$ cat src/rtl/cordic_arb_pkg.sv
// Shared types and the round-robin pick helper
// for the CORDIC request arbiter.
package cordic_arb_pkg;

  localparam int N_REQ_MAX = 8;
  localparam int ANGLE_W   = 32;
  localparam int OUT_W     = 32;

  typedef logic [$clog2(N_REQ_MAX)-1:0] req_idx_t;
  typedef logic [N_REQ_MAX-1:0]         req_vec_t;

  // First set bit at or after ptr, wrapping within n.
  function automatic req_vec_t rr_pick(
    input req_vec_t valid,
    input req_idx_t ptr,
    input int       n
  );
    req_vec_t g;
    req_idx_t idx;
    logic     found;
    int       s;
    g     = '0;
    found = 1'b0;
    for (int i = 0; i < N_REQ_MAX; i++) begin
      s   = int'((32'(ptr) + 32'(i)) % 32'(n));
      idx = req_idx_t'(s);
      if (i < n && !found && valid[idx]) begin
        g[idx] = 1'b1;
        found  = 1'b1;
      end
    end
    return g;
  endfunction

endpackage

$ cat src/rtl/cordic_req_arbiter_tag_fifo.sv
// In-order tag FIFO: remembers which requester
// issued each angle still inside the CORDIC.
module cordic_tag_fifo
  import cordic_arb_pkg::*;
#(
  parameter int DEPTH = 64
) (
  input  logic                   CLK,
  input  logic                   RST,
  input  logic                   push,
  input  logic                   pop,
  input  req_idx_t               din,
  output req_idx_t               dout,
  output logic                   full,
  output logic                   empty,
  output logic [$clog2(DEPTH):0] count
);

  localparam int AW = $clog2(DEPTH);

  req_idx_t      mem_q [DEPTH];
  logic [AW-1:0] wr_q, wr_d;
  logic [AW-1:0] rd_q, rd_d;
  logic [AW:0]   cnt_q, cnt_d;
  logic          do_push, do_pop;

  always_comb begin
    full    = (cnt_q == (AW+1)'(DEPTH));
    empty   = (cnt_q == '0);
    do_push = push & ~full;
    do_pop  = pop & ~empty;
    wr_d    = do_push ? wr_q + 1'b1 : wr_q;
    rd_d    = do_pop ? rd_q + 1'b1 : rd_q;
    unique case ({do_push, do_pop})
      2'b10:   cnt_d = cnt_q + 1'b1;
      2'b01:   cnt_d = cnt_q - 1'b1;
      default: cnt_d = cnt_q;
    endcase
  end

  always_ff @(posedge CLK) begin
    if (RST) begin
      wr_q  <= '0;
      rd_q  <= '0;
      cnt_q <= '0;
    end else begin
      wr_q  <= wr_d;
      rd_q  <= rd_d;
      cnt_q <= cnt_d;
    end
  end

  always_ff @(posedge CLK) begin
    if (do_push) mem_q[wr_q] <= din;
  end

  assign dout  = mem_q[rd_q];
  assign count = cnt_q;

endmodule

$ cat src/rtl/cordic_req_arbiter.sv
// Round-robin sharing of one pipelined CORDIC
// core, with per-issue tags routing results back.
module cordic_req_arbiter
  import cordic_arb_pkg::*;
#(
  parameter int N_REQ     = 4,
  parameter int ANGLE_W   = 32,
  parameter int OUT_W     = 32,
  parameter int TAG_DEPTH = 64
) (
  input  logic                     CLK,
  input  logic                     RST,
  input  logic [N_REQ-1:0]         req_valid,
  input  logic [N_REQ*ANGLE_W-1:0] req_angle,
  output logic [N_REQ-1:0]         req_ready,
  output logic [ANGLE_W-1:0]       cordic_din_a,
  output logic                     cordic_din_valid,
  input  logic                     cordic_rfd,
  input  logic                     cordic_dout_valid,
  input  logic [OUT_W-1:0]         cordic_dout_x,
  input  logic [OUT_W-1:0]         cordic_dout_y,
  output logic [N_REQ-1:0]         rsp_valid,
  output logic [OUT_W-1:0]         rsp_cos,
  output logic [OUT_W-1:0]         rsp_sin,
  output logic [$clog2(TAG_DEPTH):0] outstanding,
  output logic                     err_orphan
);

  req_vec_t           pick, grant_full;
  logic [N_REQ-1:0]   grant;
  req_idx_t           g_idx;
  logic               can_issue, xfer, pop;
  logic               tag_full, tag_empty;
  req_idx_t           tag_dout;

  logic [ANGLE_W-1:0] din_a_q, din_a_d;
  logic               din_valid_q, din_valid_d;
  req_idx_t           rr_ptr_q, rr_ptr_d;
  logic [N_REQ-1:0]   rsp_valid_q, rsp_valid_d;
  logic [OUT_W-1:0]   rsp_cos_q, rsp_cos_d;
  logic [OUT_W-1:0]   rsp_sin_q, rsp_sin_d;
  logic               err_q, err_d;

  // tag_full is registered, so a pop never frees a slot same-cycle
  always_comb begin
    can_issue  = cordic_rfd & ~tag_full & ~RST;
    pick       = rr_pick(req_vec_t'(req_valid),
                         rr_ptr_q, N_REQ);
    grant_full = can_issue ? pick : '0;
    xfer       = |grant_full;
    g_idx      = '0;
    for (int i = 0; i < N_REQ_MAX; i++)
      if (grant_full[i]) g_idx = req_idx_t'(i);
    grant      = grant_full[N_REQ-1:0];
  end

  always_comb begin
    din_a_d = din_a_q;
    for (int i = 0; i < N_REQ; i++)
      if (grant[i])
        din_a_d = req_angle[i*ANGLE_W +: ANGLE_W];
    din_valid_d = xfer;
    rr_ptr_d    = rr_ptr_q;
    if (xfer)
      rr_ptr_d = (g_idx == req_idx_t'(N_REQ-1)) ?
                 '0 : g_idx + 1'b1;
  end

  always_comb begin
    pop = cordic_dout_valid & ~tag_empty;
    for (int i = 0; i < N_REQ; i++)
      rsp_valid_d[i] = pop &
                       (tag_dout == req_idx_t'(i));
    rsp_cos_d = pop ? cordic_dout_x : rsp_cos_q;
    rsp_sin_d = pop ? cordic_dout_y : rsp_sin_q;
    err_d     = err_q |
                (cordic_dout_valid & tag_empty);
  end

  always_ff @(posedge CLK) begin
    if (RST) begin
      din_a_q     <= '0;
      din_valid_q <= 1'b0;
      rr_ptr_q    <= '0;
      rsp_valid_q <= '0;
      rsp_cos_q   <= '0;
      rsp_sin_q   <= '0;
      err_q       <= 1'b0;
    end else begin
      din_a_q     <= din_a_d;
      din_valid_q <= din_valid_d;
      rr_ptr_q    <= rr_ptr_d;
      rsp_valid_q <= rsp_valid_d;
      rsp_cos_q   <= rsp_cos_d;
      rsp_sin_q   <= rsp_sin_d;
      err_q       <= err_d;
    end
  end

  cordic_tag_fifo #(
    .DEPTH (TAG_DEPTH)
  ) u_tag_fifo (
    .CLK   (CLK),
    .RST   (RST),
    .push  (xfer),
    .pop   (pop),
    .din   (g_idx),
    .dout  (tag_dout),
    .full  (tag_full),
    .empty (tag_empty),
    .count (outstanding)
  );

  assign req_ready        = grant;
  assign cordic_din_a     = din_a_q;
  assign cordic_din_valid = din_valid_q;
  assign rsp_valid        = rsp_valid_q;
  assign rsp_cos          = rsp_cos_q;
  assign rsp_sin          = rsp_sin_q;
  assign err_orphan       = err_q;

endmodule

$ cat config.mk
export PLATFORM = asap7
export DESIGN_NAME = cordic_req_arbiter
export DESIGN_NICKNAME = d
export VERILOG_FILES = /design/src/rtl/cordic_arb_pkg.sv /design/src/rtl/cordic_req_arbiter_tag_fifo.sv /design/src/rtl/cordic_req_arbiter.sv
export SDC_FILE = /design/constraint.sdc
export NUM_CORES = 1
export LEC_CHECK = 0
export BUFFER_PORTS_ARGS = -buffer_cell BUFx2_ASAP7_75t_R
export CAP_MARGIN = 40
export CORE_MARGIN = 0.75
export CORE_UTILIZATION = 57
export CORNER = BC
export CTS_BUF_LIST = BUFx4_ASAP7_75t_R BUFx8_ASAP7_75t_R
export DETAILED_ROUTE_END_ITERATION = 16
export PLACE_DENSITY = 0.83
export SETUP_SLACK_MARGIN = 15.0
export SLEW_MARGIN = 40
export SYNTH_ARGS = -nofsm -noshare
export SYNTH_HDL_FRONTEND = slang
export SYNTH_SLANG_ARGS = --single-unit
export TNS_END_PERCENT = 5
$ cat constraint.sdc
# times in ps, capacitances in fF
create_clock -name CLK -period 380 [get_ports CLK]
set_clock_uncertainty 5 [all_clocks]
set_input_delay 38 -clock CLK [delete_from_list [all_inputs] [get_ports CLK]]
set_output_delay 38 -clock CLK [all_outputs]
set_load 0.5 [all_outputs]
==> out/metrics.yaml, run 1 <==
logic_synthesis:
  synthSimpleGateAreaFrac_pct: 25.3
  yosys.area_share.xor_xnor_pct: 0.410
  ys_ff_latch: 257
  largest_family_of_logic_cells_by_synthesized_area: "compound AO/OA/AOI/OAI gates"
  postSynthCellCount: 1589
  synth_cell_type_count: 36
  netlist.area_leader.share_pct: 38.3
  ys_top_cells_by_area: "DFFHQNx1 38%, OA211x2 10%, NAND2x1 5.5%, AOI21x1 5.1%, AND3x1 4.8%"
  yosysWarnings: 1
  synth_fa_ha_area_share_pct: 0.104
  synth.cell_area_um2: 195
  avgSynthCellArea_um2: 0.123
  synthesis.nets: 1790
  post-synth-top-area-cell: "DFFHQNx1"
  synth-seq-area-share_pct: 38.3
  synth_compound_area_share_pct: 25.3
sta:
  max-slew-margin-rel_pct: 51.9
  setup_total_neg_slack_ps: 0
  max_clock_freq_mhz: 2720
  finalCriticalPeriod_ps: 368
  max_transition_viols_final: 0
  rsz0062_at_grt: "yes"
  number_of_setup_violations_in_the_final_report: 0
  tightest_slew_ps: 154
  hold_viol_final: 0
  post-route-period-util_pct: 96.8
clock_network:
  tritoncts_clock_tree: "done"
  cts-buffers-inserted: 29
  worstSkewPairLatency_ps: 76
  clkSinkCount: 257
  cts-root-buf: "BUFx4"
  cts_max_path_bufs: 3
  clkTransAtPathRegs_ps: 13
  number_of_setup_buffers_added_after_cts: 0
  ctsHtreeMaxLevel: 1
final_layout:
  seqCellArea_um2: 75.0
  share_of_cells_above_drive_strength_1_pct: 47.2
  nFillCells: 1600
  antennaDiodeCount: 0
  flow.area_growth_from_synthesis_pct: 18.3
  final_nets: 2140
  area_occupied_by_multi_input_gates_um2: 100
  layout.cells.most_common: "BUFx2"
  layout_common_cells: "444 x BUFx2, 255 x DFFHQNx1, 193 x INVx1, 172 x OA211x2, 123 x NAND2x1"
die:
  placementRows: 68
  floorplan.io_pins: 313
  dieHeight_um: 20.0
  core_footprint_um2: 339
  start_util_pct: 57.6
  die_x_um: 20.0
  dieArea_um2: 401
worst_setup_path:
  arrival_ps: 432
  reg2regPathDepth: 9
  maximum_fanout_along_the_worst_path: 57
  endpoint_kind: "flip-flop"
  timing_worst_setup_path_type: "flip-flop to flip-flop"
  cp.required_ps: 444
  start_kind: "flip-flop"
placement:
  io_buffers: 312
  dp_hpwl_mm: 3.00
  routabilityCongestion: 0.581
global_route:
  maximum_number_of_pins_on_one_net_before_global_route_repair: 77
  grt_pass1_wl_mm: 7.25
  gr-total-overflow: 0
  grt.busiest_layer: "M2"
  global_route_track_usage_on_m2_pct: 29.3
  grt_use_total_pct: 13.5
  global_routing_usage_on_m3_pct: 28.7
  global_route.usage.m4_pct: 3.88
  first_global_vias: 15009
run:
  maxCapViolations: 0
routing:
  routed_wire_length_per_instance_um: 2.20
  count_of_antenna_violating_nets_left_after_detailed_routing: 0
  drc: 0
  average_via_count_per_standard_cell: 7.66
  drt_wl_total_mm: 4.63
  first_pass_iters: 5
  detail_route.iter0.violations: 549
  via_count: 16074
worst_hold_path:
  holdCritPathClass: "primary input to flip-flop"
  hold_path_cells: 4
status:
  run_status: "completed"
pwr:
  peakVddDrop_v: 0.00699
  cell_pwr_density_mw_per_mm2: 16400
  totalPowerFinal_mw: 3.79
  leakage_nw: 157
==> per-stage QoR <==
stage	area [µm²]	hold slack [ps]	cells	utilization, %	setup WS, ps
6_report	231	3.41	2098	68.2	12.2
5_1_grt	231	0.667	2098	68.2	8.56
4_1_cts	231	1.93	2097	68.1	20.4
3_3_place_gp	212	30.5	1908	62.6	28.2
3_5_place_dp	213	30.3	1911	62.9	24.7
2_1_floorplan	195	29.3	1589	-	37.7
==> registers in the layout (all words and copies together) (netlist names), named ones only <==
| signal | count |
|---|---|
| cordic_din_a | 32 |
| cordic_din_valid | 1 |
| err_orphan | 1 |
| rr_ptr_q | 2 |
| rsp_cos | 32 |
| rsp_sin | 32 |
| rsp_valid | 4 |
| u_tag_fifo.count | 7 |
| u_tag_fifo.mem_q | 128 |
| u_tag_fifo.rd_q | 6 |
| u_tag_fifo.wr_q | 6 |
==> what timing repair did <==
action                     in CTS  in global routing
resized for setup               0                  1
setup endpoints to repair       0                 12
hold endpoints to repair      104                  0
hold buffers                  132                  0
==> cell families after synthesis <==
kind of cell,count (synthesis)
AND/OR/NAND/NOR,555
AO/OA/AOI/OAI,426
buffers and inverters,345
flip-flops,257
XOR/XNOR,5
adder cells (fa/ha/maj),1
==> cell type report <==
type                       count  share of cell area (%)
inverter                     198                    3.78
clock buffer                  49                    3.33
multi-input combinational    987                    43.3
clock inverter                 5                   0.132
timing repair buffer         466                    15.3
sequential                   257                    32.4
tap                          136                    1.72
==> critical path, stage by stage, from the launching register on <==
cell and delay, ps:
DFFHQNx1 55, AND2x2 27, NAND2x1 15, OAI21x1 16, AO21x2 23, BUFx3 42, AND2x4 51, INVx2 55
AND4x1 36, AOI21x1 8
==> path summary, 6_finish.rpt <==
path / startpoint / to / slack [ps]
setup / recovery: u_tag_fifo.count[0] / u_tag_fifo.mem_q[29][1] / 12
hold / removal: RST / u_tag_fifo.wr_q[5] / 3
setup reg to reg: u_tag_fifo.count[0] / u_tag_fifo.mem_q[29][1] / 12
hold reg to reg: u_tag_fifo.mem_q[10][0] / u_tag_fifo.mem_q[10][0] / 31
==> cell usage after synthesis <==
library cell	count
DFFHQNx1	257
INVx1	194
OA211x2	172
NAND2x1	123
BUFx2	112
AND3x1	107
OR3x1	99
AOI21x1	86
AND2x2	85
OR2x2	74
OA21x2	54
AO21x1	38
AO221x1	33
AND4x1	27
NOR2x1	27
BUFx3	23
AO32x1	13
OAI21x1	10
BUFx6f	9
OAI22x1	7
AO33x2	4
AOI211x1	4
INVx2	4
OR4x1	4
XNOR2x2	4
AND5x1	3
BUFx4f	3
NOR3x1	3
OA33x2	2
OR5x1	2
AND2x4	1
AO211x2	1
AO21x2	1
AO22x1	1
FAx1	1
XOR2x2	1
==> metal layers <==
layer	share of wire, %	wire, µm
M2	32	1500
M3	50	2310
M4	13	612
M5	4.4	205
M6	0	0
M7	0	0
==> power breakdown <==
part	leakage (nW)	internal, mW	switching [mW]	total [mW]
logic	113	0.802	0.683	1.49
registers	38.2	1.33	0.0896	1.42
clock network	6.72	0.517	0.369	0.887
No activity file was read; power rests on OpenSTA's default activity.
==> inputs of run 2 (changes only) <==
- CORE_UTILIZATION: 57 -> 55
- PLACE_DENSITY: 0.83 -> 0.81
==> run 2 against run 1 <==
Utilization is 2.1 points lower; via count is 1.2% lower; routed wire length is 0.78% higher; power is 0.93% higher; worst setup slack better by 35 ps; non-clock buffer count is 1 higher; combinational power hardly changed; clock-buffer cell count is 5 higher; critical path depth is 2 lower; clock power is 4.7% higher; critical endpoint is now req_ready[1].
==> out/metrics.yaml, run 2 (synthesis gave the netlist of run 1 again) <==
status:
  run_status: "completed"
die:
  placementRows: 69  # +1.5%
  die_x_um: 20.3  # +1.7%
  floorplan.io_pins: 313  # unchanged
  dieArea_um2: 414  # +3.4%
  core_footprint_um2: 350  # +3.3%
  start_util_pct: 55.8  # -1.8 points
  dieHeight_um: 20.3  # +1.7%
routing:
  via_count: 15876  # -1.2%
  routed_wire_length_per_instance_um: 2.22  # +0.59%
  first_pass_iters: 4  # -1
  drt_wl_total_mm: 4.66  # +0.78%
  m3RoutedLength_mm: 2.35  # +2.0%
  drc: 0  # unchanged
  average_via_count_per_standard_cell: 7.55  # -1.4%
  detail_route.wirelength.m2_mm: 1.52  # +1.3%
  routed.top_layer: "M5"
  count_of_antenna_violating_nets_left_after_detailed_routing: 0  # unchanged
  detail_route.iter0.violations: 478  # -13%
  routed_m4_length_um: 594  # -2.9%
final_layout:
  final_nets: 2142  # +0.093%
  layout_common_cells: "445 x BUFx2, 255 x DFFHQNx1, 193 x INVx1, 172 x OA211x2, 123 x NAND2x1"
  final_core_util_pct: 66.0  # -2.1 points
  regMostFlops: "u_tag_fifo.mem_q"
  antennaDiodeCount: 0  # unchanged
  share_of_cells_above_drive_strength_1_pct: 47.3  # +0.054 points
  layout.cells.most_common: "BUFx2"
  layoutNonFillerInstCount: 2102  # +0.19%
  largest_reg_flops: 128  # unchanged
  flow.area_growth_from_synthesis_pct: 18.3  # unchanged
  nFillCells: 1686  # +5.4%
sta:
  max_transition_viols_final: 0  # unchanged
  post-route-period-util_pct: 87.7  # -9.1 points
  hold_viol_final: 0  # unchanged
  finalCriticalPeriod_ps: 333  # -34.7 ps
  setup_total_neg_slack_ps: 0  # unchanged
  number_of_setup_violations_in_the_final_report: 0  # unchanged
  rsz0062_at_grt: "no"
  max-slew-margin-rel_pct: 53.6  # +1.7 points
  max_clock_freq_mhz: 3000  # +10%
  tightest_slew_ps: 149  # -5.49 ps
pwr:
  totalPowerFinal_mw: 3.83  # +0.93%
  cell_pwr_density_mw_per_mm2: 16600  # +0.93%
  leakage_nw: 157  # -0.14%
  peakVddDrop_v: 0.00605  # -13%
clock_network:
  tritoncts_clock_tree: "done"
  cts-buffers-inserted: 30  # +3.4%
  clkTransAtPathRegs_ps: 14  # about the same
  worstSkewPairLatency_ps: 77  # about the same
  ctsHtreeMaxLevel: 1  # unchanged
  cts-root-buf: "BUFx4"
  clkSinkCount: 257  # unchanged
  number_of_setup_buffers_added_after_cts: 0  # unchanged
  cts_max_path_bufs: 3  # unchanged
worst_setup_path:
  crit_slowest_cell: "DFFHQNx1"
  timing.critical_path.buf_inv: 3  # +1
  cells_along_the_critical_path: "BUFx3 -> AND4x1 -> NAND2x1 -> OAI21x1 -> OR2x2 -> INVx2 -> BUFx2"
  slowest_delay_ps: 36  # -19 ps
  path_delay_family: "buffers and inverters"
  maximum_fanout_along_the_worst_path: 33  # -42%
  endpoint_kind: "primary output"
  start_kind: "flip-flop"
  timing_worst_setup_path_type: "flip-flop to primary output"
  arrival_ps: 290  # -142 ps
  cp.required_ps: 337  # -107 ps
global_route:
  gr-total-overflow: 0  # unchanged
  first_global_vias: 15209  # +1.3%
  maximum_number_of_pins_on_one_net_before_global_route_repair: 117  # +52%
  grt_use_total_pct: 13.1  # -0.39 points
  grt_pass1_wl_mm: 7.20  # -0.80%
placement:
  io_buffers: 312  # unchanged
  dp_hpwl_mm: 3.02  # +0.68%
  routabilityCongestion: 0.579  # -0.31%
  place.detailed.instances: 1913  # +0.10%
run:
  maxCapViolations: 0  # unchanged
worst_hold_path:
  holdCritPathClass: "primary input to flip-flop"
==> run 2: worst paths after layout <==
path                                              from                endpoint  slack, ps  cells after the start
worst max-delay path               u_tag_fifo.count[2]            req_ready[1]         47                      7
worst min register to register  u_tag_fifo.mem_q[6][1]  u_tag_fifo.mem_q[6][1]         31                      1
worst min-delay path                 cordic_dout_x[22]             rsp_cos[22]          5                      4
worst max register to register     u_tag_fifo.count[2]             rr_ptr_q[1]         51                     10
==> run 2: what timing repair did <==
| item | CTS | global route |
|---|---|---|
| hold endpoints to repair | 103 | 1 |
| hold buffers | 132 | 1 |
| setup endpoints to repair | 0 | 1 |
| resized for setup | 0 | 1 |
==> run 2: power by group <==
group / switching [mW] / internal (mW) / total [mW]
clock: 0.367 / 0.562 / 0.929
sequential: 0.0993 / 1.33 / 1.43
combinational: 0.667 / 0.801 / 1.47
==> run 2: final cells by class <==
type / count / area [µm²] / area share [%]
Tap cell: 138 / 4.02 / 1.74
Sequential cell: 257 / 75.0 / 32.4
Timing Repair Buffer: 467 / 34.9 / 15.1
Clock buffer: 54 / 8.43 / 3.65
Multi-Input combinational cell: 987 / 100 / 43.3
Clock inverter: 1 / 0.0875 / 0.0379
Inverter: 198 / 8.73 / 3.78
==> run 2: routing by layer <==
layer | GRT usage (%) | up-vias
M1 | - | 6152
M3 | 28.7 | 1228
M4 | 4.19 | 223
M7 | 0 | -
M6 | 0 | 0
M2 | 27.6 | 8273
M5 | 2.76 | 0
==> run 2: worst reg2reg max path, delay by kind of cell (launching register included) <==
family | cells | stage delay (ps)
AO/OA/AOI/OAI | 3 | 72
buffers and inverters | 3 | 108
flip-flops | 1 | 36
AND/OR/NAND/NOR | 4 | 99
==> run 2: per-stage QoR <==
stage	setup slack [ps]	cell area, µm²	hold slack (ps)
after floorplan	37.7	195	29.3
after global routing	39.5	231	0.951
final	46.9	231	4.80
after CTS	16.5	231	0.529
after detailed placement	51.7	213	30.7
after global placement	56.1	213	30.5
==> inputs of run 3 (changes only) <==
--- a/config.mk
+++ b/config.mk
@@ -7,2 +7,3 @@
 export LEC_CHECK = 0
+export ABC_AREA = 1
 export BUFFER_PORTS_ARGS = -buffer_cell BUFx2_ASAP7_75t_R
--- a/constraint.sdc
+++ b/constraint.sdc
@@ -5,2 +5,2 @@
 set_output_delay 38 -clock CLK [all_outputs]
-set_load 0.5 [all_outputs]
+set_load 1 [all_outputs]
==> run 3 against run 2 <==
Cell count increased by 3.7%; critical path depth up 8; sequential share of layout area shrank 0.66 points; synthesized cell count shrank 3.7%; via count decreased by 1.2%; first-iteration DRC count down 38%; critical path type is now flip-flop to flip-flop; largest cell class unchanged.
==> out/metrics.yaml, run 3 <==
pwr:
  cell_pwr_density_mw_per_mm2: 17100  # +3.2%
  peakVddDrop_v: 0.00570  # -5.9%
  leakage_nw: 154  # -2.1%
worst_setup_path:
  endpoint_kind: "flip-flop"
  maximum_fanout_along_the_worst_path: 8  # -76%
  arrival_ps: 420  # +130 ps
  ff2ff_setup_slack_ps: 19  # -32 ps
  reg2regPathDepth: 15  # +5
  timing.rr.start: "rr_ptr_q[1]"
  timing_worst_setup_path_type: "flip-flop to flip-flop"
  timing.rr.end: "u_tag_fifo.mem_q[7][1]"
  start_kind: "flip-flop"
  cp.required_ps: 439  # +102 ps
routing:
  routed_wire_length_per_instance_um: 2.12  # -4.6%
  via_count: 15678  # -1.2%
  drc: 0  # unchanged
  drt_wl_total_mm: 4.61  # -1.1%
  first_pass_iters: 5  # +1
  detail_route.iter0.violations: 298  # -38%
  count_of_antenna_violating_nets_left_after_detailed_routing: 0  # unchanged
  average_via_count_per_standard_cell: 7.19  # -4.8%
global_route:
  first_global_vias: 15047  # -1.1%
  maximum_number_of_pins_on_one_net_before_global_route_repair: 109  # -6.8%
  grt_pass1_wl_mm: 7.25  # +0.72%
  grt_use_total_pct: 13.5  # +0.38 points
  gr-total-overflow: 0  # unchanged
clock_network:
  cts-buffers-inserted: 29  # -3.3%
  worstSkewPairLatency_ps: 76  # about the same
  clkSinkCount: 257  # unchanged
  tritoncts_clock_tree: "done"
  ctsHtreeMaxLevel: 1  # unchanged
  cts-root-buf: "BUFx4"
  clkTransAtPathRegs_ps: 13  # about the same
  cts_max_path_bufs: 3  # unchanged
logic_synthesis:
  synth.most_common_cell: "OA21x2"
  synth-seq-area-share_pct: 39.7  # +1.4 points
  netlist.area_leader.share_pct: 39.7  # +1.4 points
  ys_top_cells_by_area: "DFFHQNx1 40%, OA21x2 16%, AO21x1 11%, NAND2x1 6.5%, AND3x1 3.9%"
  post-synth-top-area-cell: "DFFHQNx1"
  synth_cell_type_count: 31  # -14%
  synthSimpleGateAreaFrac_pct: 18.5  # -6.8 points
  yosys-top-cells-count: "296 x OA21x2, 257 x DFFHQNx1, 242 x AO21x1"
  synth_fa_ha_area_share_pct: 0.108  # +0.0037 points
  yosys.area_share.xor_xnor_pct: 0.966  # +0.56 points
  postSynthCellCount: 1530  # -3.7%
  postSynth.asyncResetShare_pct: 0  # unchanged
  synth_compound_area_share_pct: 33.0  # +7.7 points
  ys_ff_latch: 257  # unchanged
  synth.cell_area_um2: 189  # -3.4%
  largest_family_of_logic_cells_by_synthesized_area: "compound AO/OA/AOI/OAI gates"
  avgSynthCellArea_um2: 0.123  # +0.32%
  yosysWarnings: 1  # unchanged
  synthesis.nets: 1731  # -3.3%
  synth_flop_cell: "DFFHQNx1"
worst_hold_path:
  min_delay_worst_endpoint: "rsp_cos[8]"
  holdCritPathClass: "primary input to flip-flop"
  hold_path_cells: 5  # +1
  hold_start: "cordic_dout_x[8]"
die:
  dieHeight_um: 20.0  # -1.6%
  core_footprint_um2: 339  # -3.1%
  start_util_pct: 55.7  # -0.15 points
  placementRows: 68  # -1.4%
  dieArea_um2: 401  # -3.2%
  floorplan.io_pins: 313  # unchanged
  die_x_um: 20.0  # -1.6%
placement:
  detailedPlace.worstSlack_ps: -6.14  # -57.8 ps
  io_buffers: 312  # unchanged
  dp_hpwl_mm: 2.94  # -2.7%
  routabilityCongestion: 0.595  # +2.8%
  place.detailed.instances: 1896  # -0.89%
  place_area_um2: 210  # -1.3%
final_layout:
  layout.cell_area.non_filler_um2: 236  # +2.1%
  share_of_cells_above_drive_strength_1_pct: 48.7  # +1.4 points
  layout_common_cells: "527 x BUFx2, 296 x OA21x2, 256 x DFFHQNx1, 242 x AO21x1, 142 x INVx1"
  nFillCells: 1593  # -5.5%
  largest_reg_flops: 128  # unchanged
  seqCellArea_um2: 75.0  # about the same
  antennaDiodeCount: 0  # unchanged
  regMostFlops: "u_tag_fifo.mem_q"
  final_nets: 2225  # +3.9%
  layout.cells.most_common: "BUFx2"
  flow.area_growth_from_synthesis_pct: 24.9
  layoutNonFillerInstCount: 2180  # +3.7%
  area_occupied_by_multi_input_gates_um2: 99.5  # -0.47%
sta:
  max_transition_viols_final: 0  # unchanged
  max-slew-margin-rel_pct: 44.5  # -9.1 points
  number_of_setup_violations_in_the_final_report: 0  # unchanged
  finalCriticalPeriod_ps: 361  # +28.1 ps
  post-route-period-util_pct: 95.1  # +7.4 points
  max_clock_freq_mhz: 2770  # -7.8%
  rsz0062_at_grt: "yes"
  post-route-worst-setup-slack_ps: 18.8  # -28.1 ps
  tightest_slew_ps: 178  # +29.0 ps
  hold_viol_final: 0  # unchanged
status:
  run_status: "completed"
run:
  maxCapViolations: 0  # unchanged
## run 3: final cells by class
class                      count  area share [%]
clock buffer                  50            3.21
clock inverter                 1          0.0309
tap                          136            1.68
inverter                     149            2.83
sequential                   257            31.8
multi-input combinational   1018            42.2
timing repair buffer         569            18.3
## run 3: critical path, cell delays in order, from the launching register on
cell and delay (ps):
DFFHQNx2 45, BUFx6f 17, XNOR2x2 28, NAND2x1 11, NAND2x1 11, NOR2x2 17, BUFx3 17, NAND3x1 12
NAND3x2 14, OAI21x1 18, NAND2x2 24, BUFx3 19, AND4x1 49, NAND2x1 24, NAND2x1 13, OA21x2 17
## run 3: cell families (layout without fill, tap and decap cells)
logic type      count (synthesis)  in the layout
compound gates                624            624
flops                         257            257
fa+ha+maj                       1              1
buf+inv                       255            769
simple gates                  382            382
xor+xnor                       11             11
## run 3: per-stage QoR
step / TNS, ps / util (%) / hold slack [ps] / power (mW)
detailed placement: -75.0 / 61.9 / 39.6 / 3.03
floorplan: 0 / - / 37.8 / 2.74
global route: 0 / 69.6 / 2.57 / 4.14
CTS: 0 / 68.9 / 2.72 / 3.96
finish: 0 / 69.6 / 6.19 / 4.03
global placement: 0 / 61.9 / 39.7 / 3.02
## run 3: metal layers
layer | routed length [µm] | vias up | global-route usage (%)
M7 | 0 | - | 0
M6 | 2 | 0 | 0
M5 | 191 | 2 | 3.51
M4 | 544 | 242 | 3.93
M3 | 2340 | 1105 | 29.1
M2 | 1540 | 8190 | 28.7
M1 | - | 6139 | -
## run 3: how the worst max path moves through the flow
stage	from	to	slack, ps	cells after the start
5_1_grt	rr_ptr_q[1]	u_tag_fifo.mem_q[2][1]	8	15
4_1_cts	rr_ptr_q[0]	u_tag_fifo.mem_q[18][1]	6	16
2_1_floorplan	rr_ptr_q[0]	u_tag_fifo.count[6]	24	18
3_3_place_gp	rr_ptr_q[0]	u_tag_fifo.mem_q[20][0]	2	16
6_report	rr_ptr_q[1]	u_tag_fifo.mem_q[7][1]	19	15
3_5_place_dp	rr_ptr_q[0]	u_tag_fifo.mem_q[18][1]	-6	16
## run 3: repair_timing
action                                  4_1_cts  5_1_grt
endpoints found under the hold margin       111        0
hold buffers                                215        0
resized for setup                            11        9
endpoints found under the setup margin       28       76
gates cloned                                  0        2
pin swaps                                     0        5
setup buffers                                 2       12
## run 3: power by group
part           internal (mW)  switching (mW)  leakage (nW)
logic                  0.885           0.908           111
registers               1.30          0.0731          36.9
clock network          0.504           0.356          6.44
total                   2.69            1.34           154
